==> src/rtl/rom_loader.sv <==
// Boot loader: assembles big-endian 16-bit words from a UART byte stream into the
// instruction ROM and releases CPU reset once a checksum-valid frame has loaded.
module rom_loader #(
    parameter int ADDR_WIDTH     = 12,
    parameter int ROM_DEPTH      = 4096,
    parameter int TIMEOUT_CYCLES = 100000
) (
    input  logic                  clk,
    input  logic                  reset,
    input  logic                  rx_valid,
    input  logic [7:0]            rx_data,
    output logic                  rom_we,
    output logic [ADDR_WIDTH-1:0] rom_addr,
    output logic [15:0]           rom_data,
    output logic                  cpu_reset,
    output logic                  done,
    output logic                  error
);

    localparam int TW = $clog2(TIMEOUT_CYCLES + 1);

    typedef enum logic [2:0] {
        S_CNT_HI,
        S_CNT_LO,
        S_WORD_HI,
        S_WORD_LO,
        S_CHK,
        S_DONE,
        S_ERROR
    } state_t;

    state_t                r_state;
    state_t                w_state_nxt;
    logic [7:0]            r_sum;
    logic [7:0]            r_cnt_hi;
    logic [7:0]            r_hi;
    logic [ADDR_WIDTH:0]   r_n;
    logic [ADDR_WIDTH:0]   r_idx;
    logic [ADDR_WIDTH:0]   w_idx_inc;
    logic [TW-1:0]         r_tmo;
    logic [31:0]           w_n32;
    logic                  w_timing;
    logic                  w_expire;
    logic                  w_write;
    logic                  w_ok;
    logic                  w_fail;

    assign w_n32     = {16'd0, r_cnt_hi, rx_data};
    assign w_idx_inc = r_idx + (ADDR_WIDTH+1)'(1);
    assign w_timing  = r_state inside {S_CNT_LO, S_WORD_HI, S_WORD_LO, S_CHK};
    // An arriving byte on the expiry cycle takes priority over the timeout.
    assign w_expire  = w_timing && !rx_valid && (r_tmo == TW'(TIMEOUT_CYCLES - 1));

    always_comb begin
        w_state_nxt = r_state;
        w_write     = 1'b0;
        w_ok        = 1'b0;
        w_fail      = 1'b0;
        case (r_state)
            S_CNT_HI: if (rx_valid) w_state_nxt = S_CNT_LO;
            S_CNT_LO: begin
                if (rx_valid) begin
                    if (w_n32 > 32'(ROM_DEPTH)) begin
                        w_state_nxt = S_ERROR;
                        w_fail      = 1'b1;
                    end else if (w_n32 == '0) begin
                        w_state_nxt = S_CHK;
                    end else begin
                        w_state_nxt = S_WORD_HI;
                    end
                end
            end
            S_WORD_HI: if (rx_valid) w_state_nxt = S_WORD_LO;
            S_WORD_LO: begin
                if (rx_valid) begin
                    w_write     = 1'b1;
                    w_state_nxt = (w_idx_inc == r_n) ? S_CHK : S_WORD_HI;
                end
            end
            S_CHK: begin
                if (rx_valid) begin
                    if (rx_data == r_sum) begin
                        w_state_nxt = S_DONE;
                        w_ok        = 1'b1;
                    end else begin
                        w_state_nxt = S_ERROR;
                        w_fail      = 1'b1;
                    end
                end
            end
            default: ;
        endcase
        if (w_expire) begin
            w_state_nxt = S_ERROR;
            w_fail      = 1'b1;
        end
    end

    always_ff @(posedge clk) begin
        if (reset) begin
            r_state   <= S_CNT_HI;
            r_sum     <= '0;
            r_cnt_hi  <= '0;
            r_hi      <= '0;
            r_n       <= '0;
            r_idx     <= '0;
            r_tmo     <= '0;
            rom_we    <= 1'b0;
            rom_addr  <= '0;
            rom_data  <= '0;
            cpu_reset <= 1'b1;
            done      <= 1'b0;
            error     <= 1'b0;
        end else begin
            r_state <= w_state_nxt;
            rom_we  <= w_write;

            if (rx_valid || !w_timing) r_tmo <= '0;
            else                       r_tmo <= r_tmo + TW'(1);

            if (rx_valid && (r_state inside {S_CNT_HI, S_CNT_LO, S_WORD_HI, S_WORD_LO}))
                r_sum <= r_sum + rx_data;

            if (rx_valid && r_state == S_CNT_HI)  r_cnt_hi <= rx_data;
            if (rx_valid && r_state == S_CNT_LO)  r_n      <= w_n32[ADDR_WIDTH:0];
            if (rx_valid && r_state == S_WORD_HI) r_hi     <= rx_data;

            if (w_write) begin
                rom_addr <= r_idx[ADDR_WIDTH-1:0];
                rom_data <= {r_hi, rx_data};
                if (w_state_nxt == S_WORD_HI) r_idx <= w_idx_inc;
            end

            if (w_ok) begin
                done      <= 1'b1;
                cpu_reset <= 1'b0;
            end
            if (w_fail) error <= 1'b1;
        end
    end

endmodule

==> config.mk <==
export PLATFORM = ihp-sg13g2
export DESIGN_NAME = rom_loader
export DESIGN_NICKNAME = d
export VERILOG_FILES = /design/src/rtl/rom_loader.sv
export SDC_FILE = /design/constraint.sdc
export NUM_CORES = 1
export LEC_CHECK = 0
export BUFFER_PORTS_ARGS = -buffer_cell sg13g2_buf_2
export CORE_MARGIN = 25
export CORE_UTILIZATION = 50
export DETAILED_ROUTE_END_ITERATION = 12
export PLACE_DENSITY = 0.82
export SYNTH_ARGS = -nofsm -noshare
export SYNTH_HDL_FRONTEND = slang
export SYNTH_SLANG_ARGS = --single-unit
==> constraint.sdc <==
create_clock -name clk -period 2.45 [get_ports clk]
set_input_delay 0 -clock clk [delete_from_list [all_inputs] [get_ports clk]]
set_output_delay 0 -clock clk [all_outputs]
set_load 0.02 [all_outputs]
; Yosys cells after proc, flatten, opt, wreduce, memory -nomap -nowiden
; Index checks and enable logic that the tools add are counted.
; Widths: inputs -> output; s select.
[word_totals]
wordCells = 62
register_bits = 102
[classes]
n_addsub = 3
n_eq_ne = 8
n_reduce_logical = 15
magnitude_cmp = 1
muxes = 22
[ops]
columns = operator, count
row1 = $logic_not 32->1, 1
row2 = $mux 3, 9
row3 = $add 17x1->17 const B, 1
row4 = $eq 17x17->1 const B, 1
row5 = $gt 16x13->1 const B, 1
row6 = $pmux 3 s5, 1
row7 = $add 13x1->13 const B, 1
row8 = $eq 13x13->1, 1
row9 = $mux 1, 10
row10 = $eq 3x2->1 const B, 3
row11 = $add 8x8->8, 1
row12 = $eq 8x8->1, 1
row13 = $reduce_bool 4->1, 2
row14 = $logic_and 1x1->1, 6
row15 = $eq 3x1->1 const B, 1
row16 = $eq 3x3->1 const B, 1
row17 = $logic_not 3->1, 1
row18 = $logic_not 1->1, 2
row19 = $mux 2, 1
row20 = $pmux 1 s2, 1
row21 = $reduce_and 2->1, 1
row22 = $reduce_or 2->1, 1
row23 = $logic_or 1x1->1, 1

; Longest topological paths before layout
; Gate-level depths: netlist of run 1.
[logic_depth]
ltp_word = 8
ltp_mapped = 11

; Least setup slack after synthesis of run 1
; No wires, ideal clock.
[synth_path]
kind = register to register
start = register r_idx[1]
end = register r_idx[9]
path_stages_with_launch = 12
slack_ps = 616
t_arrival_ps = 1716
n_path_buf = 3
required_time_ps = 2332
setup_ps = 118
cell_sequence = dfrbpq_1 > buf_16 > and4_1 > buf_8 > nand4_1 > mux2_1 > a221oi_1 > nand4_1 > o21ai_1 > buf_4 > nor3_2 > mux2_1
[synth_via]
elab_chain_cells = 8
[synth_rtl]
columns = element, line_no
row1 = "start, declared", 38  ; logic [ADDR_WIDTH:0] r_idx;
row2 = "start signal, assigned", 131  ; if (w_state_nxt == S_WORD_HI) r_idx <= w_idx_inc;
row3 = $add 13x1->13 (*), 49  ; assign w_idx_inc = r_idx + (ADDR_WIDTH+1)'(1);
row4 = $eq 13x13->1, 77  ; w_state_nxt = (w_idx_inc == r_n) ? S_CHK : S_WORD_HI;
row5 = $mux 3, 77
row6 = $mux 3, 75  ; if (rx_valid) begin
row7 = $pmux 3 s5, 59  ; case (r_state)
row8 = $mux 3, 93  ; if (w_expire) begin
row9 = $eq 3x2->1, 131
row10 = $reduce_and 2->1 (no line), --
; Mark *: on every way between the ends. The rest lies on a longest branch, timed or not.
; A chain may end at the register's enable or synchronous reset.

; Final worst setup path of run 1
[layout_path]
start = register r_idx[2]
end = register r_idx[6]
; The elaborated chain is that of the path after synthesis.

==> results of run 1 <==
## stage by stage
| stage | cells | util (%) | instance area (µm²) | worst slack, ps | hold WS [ps] |
|---|---|---|---|---|---|
| finish | 793 | 59.4 | 11700 | 147 | 45.9 |
| global route | 793 | 59.4 | 11700 | 42.9 | 45.5 |
| CTS | 793 | 59.4 | 11700 | 206 | 41.2 |
| detailed placement | 759 | 54.7 | 10800 | 231 | 198 |
| global placement | 759 | 54.7 | 10800 | 389 | 193 |
| floorplan | 731 | - | 10800 | 616 | 192 |
## worst paths after layout
check	depth (start not counted)	startpoint	end	slack, ps
hold reg to reg	2	rom_addr[3]	rom_addr[3]	300
setup reg to reg	9	r_idx[2]	r_idx[6]	150
setup / recovery	9	r_idx[2]	r_idx[6]	150
hold / removal	5	rx_valid	r_state[1]	50
## routing by layer
layer,wire length [µm],vias to the layer above
Metal1,-,2367
Metal2,10300,2006
Metal3,6620,158
Metal4,814,0
Metal5,0,-
## Yosys cell counts, types with 4 or more instances
master	number	share of area, %
a21o_1	4	0.50
a21oi_1	77	6.9
a221oi_1	5	0.72
a22oi_1	5	0.54
and2_1	7	0.63
buf_1	42	3.0
buf_16	6	2.7
dfrbpq_1	102	50
inv_1	16	0.86
mux2_1	9	1.6
nand2_1	140	10
nand2b_1	9	0.81
nand3_1	14	1.3
nand3b_1	7	0.88
nand4_1	14	1.5
nor2_1	53	3.8
nor2b_1	14	1.3
nor3_1	11	0.99
nor4_1	5	0.54
o21ai_1	17	1.5
or2_1	10	0.90
or3_2	5	0.72
xnor2_1	30	4.3
xor2_1	16	2.3
## where the power goes
part | internal (mW) | switching [mW]
logic | 0.101 | 0.152
clock network | 0.989 | 0.494
registers | 2.32 | 0.0329
## worst reg2reg max path, delay by kind of cell, from the launching register on
family | cells | stage delay [ps]
simple gates | 3 | 760
buf+inv | 1 | 230
mux | 1 | 200
compound gates | 4 | 740
flops | 1 | 250
## final cells by class
type / count / share of cell area (%)
clock buffers: 17 / 6.39
multi-input cells: 457 / 36.7
inverters: 16 / 0.743
tie cells: 102 / 6.32
clock inverters: 10 / 0.464
flip-flops and latches: 102 / 42.6
repair buffers: 89 / 6.75
## flip-flops by register name, summed over array words and instances (netlist names)
| register | flops |
|---|---|
| r_tmo | 17 |
| rom_data | 16 |
| r_idx | 13 |
| r_n | 13 |
| rom_addr | 12 |
| r_cnt_hi | 8 |
| r_hi | 8 |
| r_sum | 8 |
| r_state | 3 |
| cpu_reset | 1 |
| done | 1 |
| error | 1 |
| rom_we | 1 |
## cell families (layout without fill, tap and decap cells)
group / Yosys count / count (layout)
AND/OR/NAND/NOR: 294 / 294
XOR/XNOR: 46 / 46
multiplexers: 9 / 9
buffers and inverters: 70 / 132
other: 1 / 102
AO/OA/AOI/OAI: 108 / 108
flip-flops: 102 / 102
==> out/results.txt, run 1 <==
Worst Hold Class: input pin to register
commonest non-fill, non-tap cell in the layout: nand2_1
pin count of the biggest net entering global routing: 17
Lkg Pwr: 566 nW
GRT Max-Usage Layer: Metal2
Achievable Freq: 434 MHz
clk_skew: 10.8 ps
final max-slew violation count: 0
post-synthesis mux area share: 1.62%
initial core utilization: 51.1%
Final Hold Fails: 0
CTS Buffer Depth: 2
filler cell count: 1003
first-pass GRT wire length: 28900 µm
Area Overhead vs Synth: 16.3%
Main synth FF type: dfrbpq_1
simple-gate share of the synthesized area: 24.2%
area of the core: 19700 µm²
Metal3 GRT Util: 8.93%
XOR/XNOR Fraction of Synth Area: 6.62%
Syn Area/Cell: 16.0 µm²
Crit Path Class: register to register
Mapped Area: 10100 µm²
WP buf/inv: 1
slowest stage cell, crit path: o21ai_1
CP Launch Type: register
port bufs: 42
Worst Path Arrival: 2470 ps
I/O pins: 43
global route overflow: 0
Worst setup EP type: register
post-detail-place hpwl: 13600 µm
RSZ-0062 raised after global routing: false
GRT Total Usage: 6.65%
Die Height: 192 µm
Max FO, Critical Path: 8
clock sinks: 102
Pwr Total: 4.09 mW
FP Rows: 37
CTS tree: done
crit-path leading delay family: simple AND/OR/NAND/NOR gates
#FFs+latches synth: 102
Worst slew margin: 81.6%
n_taps: 0
DR pass1 iterations: 4
failing checks: max-fanout violations
Antenna Violating Nets Remaining: 0
routed length per instance: 22.4 µm
CP cell instances: and4_1 -> nand4_1 -> mux2_1 -> a221oi_1 -> nand4_1 -> o21ai_1 -> buf_2 -> o21ai_1 -> a21oi_1
grt Metal4 use: 0.403%
Worst Tran Pin Value: 461 ps
register area share after synthesis: 49.6%
Ys Warns: 1
outcome: finished with violations
layout cell share with drive strength beyond 1: 8.83%
Routed WL: 17700 µm
post-CTS setup buffer count: 0
DRC Markers: 0
Critical Path RT: 2610 ps
GR Layer Usage Metal2: 18.4%
crit-path max cell delay: 380 ps
Max Cap Violations: 0
Tmin final: 2300 ps
Antenna Cells: 0
GP Congestion: 0.490
setup violators final: 0
most frequent cells in the layout: 140 x nand2_1, 102 x dfrbpq_1, 102 x tiehi
H-tree depth: 4
CTS Hold Bufs: 7
pins over their fanout limit: 1
Clock transition at path regs: 30 ps
largest family of logic cells by synthesized area: simple AND/OR/NAND/NOR gates
initial antenna violation count: 0
1st-iter DRT viols: 249
total number of vias: 4531
Die Width: 192 µm
vias in the first global route: 4582
clock latency on the worst-skew pair: 300 ps
maximum vdd drop: 0.00489 V
post-synthesis compound-gate area fraction: 10.2%
storage element area: 5000 µm²
pwr dens: 349 nW/µm²
die area: 36900 µm²
TritonCTS Buffers: 17
setup TNS: 0 ps
final period utilization: 94.0%
synth unique cells: 33
multi-input logic area: 4300 µm²
post_cts resized: 0
fin nets: 796
post-DR vias/cell: 5.71
clk root buf: buf_8
Synth Instances: 630
Power figures use the tool's default switching activity.
==> run 2: changes to the inputs <==
--- a/config.mk
+++ b/config.mk
@@ -7,9 +7,10 @@
 export LEC_CHECK = 0
 export BUFFER_PORTS_ARGS = -buffer_cell sg13g2_buf_2
 export CORE_MARGIN = 25
-export CORE_UTILIZATION = 50
+export CORE_UTILIZATION = 65
 export DETAILED_ROUTE_END_ITERATION = 12
-export PLACE_DENSITY = 0.82
+export HOLD_SLACK_MARGIN = 0.15
+export PLACE_DENSITY = 0.95
 export SYNTH_ARGS = -nofsm -noshare
 export SYNTH_HDL_FRONTEND = slang
 export SYNTH_SLANG_ARGS = --single-unit
==> constraint.sdc (replaced) <==
create_clock -name clk -period 2.79 [get_ports clk]
set_input_delay 0 -clock clk [delete_from_list [all_inputs] [get_ports clk]]
set_output_delay 0 -clock clk [all_outputs]
set_load 0.02 [all_outputs]
==> run 2 against run 1 <==
Global-route usage up 1.6 points. Critical endpoint is now r_idx[5]. Maximum frequency grew 1.5%. The flow still finishes with violations (max-fanout violations). Die area shrank 17%. Highest routed layer is now Metal5. Worst hold slack improved by 170 ps.
==> out/results.txt, run 2 (synthesized netlist as in run 1, its figures left out) <==
Metal4 routed WL: 1300 µm
Worst Hold Class: input pin to register
Crit Path Class: register to register
Tmin final: 2270 ps
Final Hold Fails: 0
area of the core: 15000 µm²
final period utilization: 81.3%
WHS Endpoint: r_state[0]
GP Congestion: 0.511
Antenna Violating Nets Remaining: 0
failing checks: max-fanout violations
clk root buf: buf_4
Flop pwr share: 66.6%
first-pass GRT wire length: 29900 µm
crit-path leading delay family: simple AND/OR/NAND/NOR gates
critical path's most frequent cell: nand4_1
Lkg Pwr: 294 nW
register-to-register path setup slack: 520 ps
CTS Hold Bufs: 11
global route overflow: 0
utilization of the core after routing: 76.5%
total number of vias: 4739
GRT Total Usage: 8.26%
setup violators final: 0
RSZ-0062 raised after global routing: false
post-CTS setup buffer count: 0
Crit Reg-Reg Endpoint: r_idx[5]
HP Start: reset
CP cell instances: and4_1 -> nand4_1 -> mux2_1 -> a221oi_1 -> nand4_1 -> o21ai_1 -> buf_1 -> or3_2 -> a21oi_1
Clock transition at path regs: 40 ps
clk_skew: 3.23 ps
CTS Buffer Depth: 2
die area: 30500 µm²
outcome: finished with violations
WL Metal3: 6910 µm
post_cts resized: 0
Metal2 Wirelength: 10000 µm
Antenna Cells: 0
pwr dens: 271 nW/µm²
layout cell share with drive strength beyond 1: 8.36%
crit-path max cell delay: 340 ps
Worst slew margin: 80.7%
Critical Path RT: 3000 ps
post-detail-place hpwl: 14200 µm
Worst Tran Pin Value: 484 ps
Worst setup EP type: register
TritonCTS Buffers: 17
multi-input logic area: 4300 µm²
DR pass1 iterations: 4
port bufs: 42
clock sinks: 102
maximum vdd drop: 0.00430 V
final instance area: 11500 µm²
Die Height: 175 µm
initial core utilization: 67.3%
pins over their fanout limit: 1
Routed WL: 18300 µm
clock latency on the worst-skew pair: 340 ps
final max-slew violation count: 0
Max FO, Critical Path: 7
storage element area: 5000 µm²
pin count of the biggest net entering global routing: 17
Pwr Total: 3.10 mW
most frequent cells in the layout: 140 x nand2_1, 102 x dfrbpq_1, 102 x tiehi
power share of the clock group: 26.0%
commonest non-fill, non-tap cell in the layout: nand2_1
area post-placement: 10800 µm²
filler cell count: 567
DRC Markers: 0
Sw Pwr: 0.530 mW
Max Cap Violations: 0
n_taps: 0
Reg2Reg Launch Point: r_idx[2]
Largest Register: r_tmo
CP Launch Type: register
Die Width: 175 µm
Area Overhead vs Synth: 13.6%
Worst Path Arrival: 2480 ps
setup TNS: 0 ps
Hold Crit Depth: 3
WP buf/inv: 1
CTS tree: done
H-tree depth: 4
r2r worst-path depth: 9
Gate power share: 7.5%
initial antenna violation count: 0
slowest stage cell, crit path: o21ai_1
Achievable Freq: 441 MHz
switch share: 17.1%
vias in the first global route: 4650
biggest registers after layout: r_tmo (17), rom_data (16)
fin nets: 804
Internal: 2.57 mW
I/O pins: 43
routed length per instance: 22.8 µm
FP Rows: 32
1st-iter DRT viols: 444
post-DR vias/cell: 5.92
max reg flops: 17
-- run 2: cell count changes in the layout (fill, tap and decap cells not counted), sizes merged --
| cell | delta |
|---|---|
| buf | +4 |
| dlygate4sd3 | +4 |
-- run 2: area by class of cell --
class	instances	area share [%]
flip-flops and latches	102	43.6
multi-input cells	457	37.6
repair buffers	97	7.68
tie cells	102	6.46
clock buffers	17	3.42
inverters	16	0.760
clock inverters	10	0.475
-- run 2: worst min-delay path, cell delays in order --
cell and delay (ps):
dlygate4sd3_1 350, buf_2 110, nor3_1 60
-- run 2: metrics by stage --
| stage | instances | hold WS, ps | worst slack [ps] |
|---|---|---|---|
| after global placement | 763 | 170 | 725 |
| after floorplan | 731 | 192 | 956 |
| after global routing | 801 | 202 | 327 |
| final | 801 | 220 | 521 |
| after detailed placement | 763 | 179 | 585 |
| after CTS | 801 | 213 | 571 |
-- run 2: worst max path at each step --
| stage | startpoint | end | cells after the start |
|---|---|---|---|
| after floorplan | r_idx[1] | r_idx[9] | 11 |
| after global placement | r_idx[2] | r_idx[9] | 9 |
| after detailed placement | r_idx[2] | r_idx[3] | 9 |
| after CTS | r_idx[2] | r_idx[3] | 9 |
| after global routing | r_idx[2] | r_idx[5] | 9 |
| final | r_idx[2] | r_idx[5] | 9 |
-- run 2: power by group through the flow --
stage | clock (mW) | combinational [mW] | sequential (mW)
after global placement | 0 | 0.202 | 2.08
after global routing | 0.872 | 0.257 | 2.07
final | 0.805 | 0.232 | 2.06
after detailed placement | 0 | 0.214 | 2.08
after CTS | 0.817 | 0.224 | 2.06
after floorplan | 0 | 0.170 | 2.07
-- run 2: routing by layer --
metal | part of all wire (%) | global-route usage, % | up-vias
Metal5 | 0.30 | 0 | -
Metal4 | 7.1 | 0.581 | 8
Metal3 | 38 | 10.9 | 251
Metal2 | 55 | 23.0 | 2087
Metal1 | - | - | 2393
==> run 3: changes to the inputs <==
--- a/config.mk
+++ b/config.mk
@@ -7,10 +7,10 @@
 export LEC_CHECK = 0
 export BUFFER_PORTS_ARGS = -buffer_cell sg13g2_buf_2
 export CORE_MARGIN = 25
-export CORE_UTILIZATION = 65
+export CORE_UTILIZATION = 60
 export DETAILED_ROUTE_END_ITERATION = 12
 export HOLD_SLACK_MARGIN = 0.15
-export PLACE_DENSITY = 0.95
+export PLACE_DENSITY = 0.94
 export SYNTH_ARGS = -nofsm -noshare
 export SYNTH_HDL_FRONTEND = slang
 export SYNTH_SLANG_ARGS = --single-unit
==> constraint.sdc (replaced) <==
create_clock -name clk -period 2.2 [get_ports clk]
set_input_delay 0 -clock clk [delete_from_list [all_inputs] [get_ports clk]]
set_output_delay 0 -clock clk [all_outputs]
set_load 0.02 [all_outputs]
==> run 3 against run 2 <==
The run still ends with max-fanout violations unresolved. Critical path depth up 2. Largest cell class unchanged. Clock skew up 10 ps. Routed wire length down 1.3%. Clock power up 28%. Critical path type unchanged.
==> out/results.txt, run 3 (synthesized netlist as in run 1, its figures left out) <==
final instance area: 11500 µm²
Antenna Cells: 0
die area: 32300 µm²
GP Congestion: 0.486
Die Height: 180 µm
Lkg Pwr: 352 nW
GRT Total Usage: 7.83%
WHS Endpoint: r_state[2]
Gate power share: 7.3%
first-pass GRT wire length: 29300 µm
layout cell share with drive strength beyond 1: 8.59%
FP Rows: 33
Worst slew margin: 80.9%
worst hold slack: 207 ps
Hold Crit Depth: 3
clock latency on the worst-skew pair: 340 ps
global route overflow: 0
utilization of the core after routing: 71.3%
routed length per instance: 22.5 µm
port bufs: 42
outcome: finished with violations
commonest non-fill, non-tap cell in the layout: nand2_1
Worst Path Arrival: 2300 ps
Max FO, Critical Path: 7
Area Overhead vs Synth: 13.9%
Critical Path RT: 2410 ps
clk_skew: 13.7 ps
initial antenna violation count: 0
switch share: 17.1%
maximum vdd drop: 0.00281 V
post-DR vias/cell: 5.91
clock sinks: 102
Worst Tran Pin Value: 478 ps
failing checks: max-fanout violations
post-detail-place hpwl: 13900 µm
n_taps: 0
Crit Reg-Reg Endpoint: r_idx[2]
Routed WL: 18100 µm
Crit Path Class: register to register
initial core utilization: 62.6%
CTS Buffer Depth: 2
I/O pins: 43
setup violators final: 0
Internal: 3.26 mW
r2r worst-path depth: 11
HP Start: reset
Die Width: 180 µm
clk root buf: buf_4
Tmin final: 2090 ps
Clock transition at path regs: 40 ps
DRC Markers: 0
Max Cap Violations: 0
Worst setup EP type: register
final period utilization: 94.8%
area of the core: 16100 µm²
pin count of the biggest net entering global routing: 17
Reg2Reg Launch Point: r_idx[2]
Largest Register: r_tmo
1st-iter DRT viols: 358
final worst slack: 114 ps
setup TNS: 0 ps
H-tree depth: 4
worst slack at placement: 148 ps
post_cts resized: 0
DR pass1 iterations: 5
Sw Pwr: 0.675 mW
fin nets: 806
pins over their fanout limit: 1
RSZ-0062 raised after global routing: false
total number of vias: 4747
vias in the first global route: 4593
pwr dens: 343 nW/µm²
Flop pwr share: 66.5%
Achievable Freq: 479 MHz
Final Hold Fails: 0
filler cell count: 708
biggest registers after layout: r_tmo (17), rom_data (16)
max reg flops: 17
most frequent cells in the layout: 140 x nand2_1, 102 x dfrbpq_1, 102 x tiehi
CTS tree: done
Antenna Violating Nets Remaining: 0
CP Launch Type: register
register-to-register path setup slack: 110 ps
area post-placement: 10900 µm²
Worst Hold Class: input pin to register
power share of the clock group: 26.2%
TritonCTS Buffers: 17
final max-slew violation count: 0
## run 3: layout make-up
type	instances	area, µm²	share of cell area [%]
Clock buffer	17	392	3.42
Clock inverter	10	54.4	0.474
Inverter	16	87.1	0.759
Multi-Input combinational cell	457	4300	37.5
Sequential cell	102	5000	43.5
Tie cell	102	740	6.45
Timing Repair Buffer	99	904	7.87
## run 3: layer usage
layer | wire length [µm] | share of wire, % | track usage [%]
Metal4 | 1160 | 6.4 | 0.411
Metal3 | 6750 | 37 | 10.7
Metal5 | 41 | 0.23 | 0
Metal2 | 10100 | 56 | 21.6
## run 3: critical path, stage by stage, from the launching register on
cell,delay (ps)
dfrbpq_1,260
nand4_1,230
buf_1,180
nor3_1,210
o21ai_1,100
a221oi_1,180
nand4_1,190
o21ai_1,190
buf_2,170
buf_8,100
o21ai_1,80
a21oi_1,70
## run 3: timing repair
item,in CTS,in global routing
setup buffers,0,2
hold endpoints to repair,57,0
hold buffers,10,0
endpoints found under the setup margin,0,9
## run 3: power groups by stage
stage | clock (mW) | sequential [mW] | combinational, mW
finish | 1.03 | 2.62 | 0.287
global route | 1.11 | 2.62 | 0.319
CTS | 1.04 | 2.62 | 0.280
detailed placement | 0 | 2.65 | 0.267
global placement | 0 | 2.64 | 0.255
floorplan | 0 | 2.63 | 0.216
## run 3: how the worst max path moves through the flow
| stage | start | end | slack [ps] | cells after the start |
|---|---|---|---|---|
| finish | r_idx[2] | r_idx[2] | 110 | 11 |
| floorplan | r_idx[1] | r_idx[9] | 370 | 11 |
| CTS | r_idx[2] | r_idx[2] | 60 | 11 |
| detailed placement | r_idx[2] | r_idx[6] | 150 | 11 |
| global route | r_idx[2] | r_idx[6] | 4 | 11 |
| global placement | r_idx[2] | r_idx[5] | 250 | 11 |
## run 3: through the flow
stage          std cells  power [mW]
6_report             803        3.93
5_1_grt              803        4.05
4_1_cts              801        3.94
3_5_place_dp         764        2.91
3_3_place_gp         764        2.90
2_1_floorplan        731        2.85
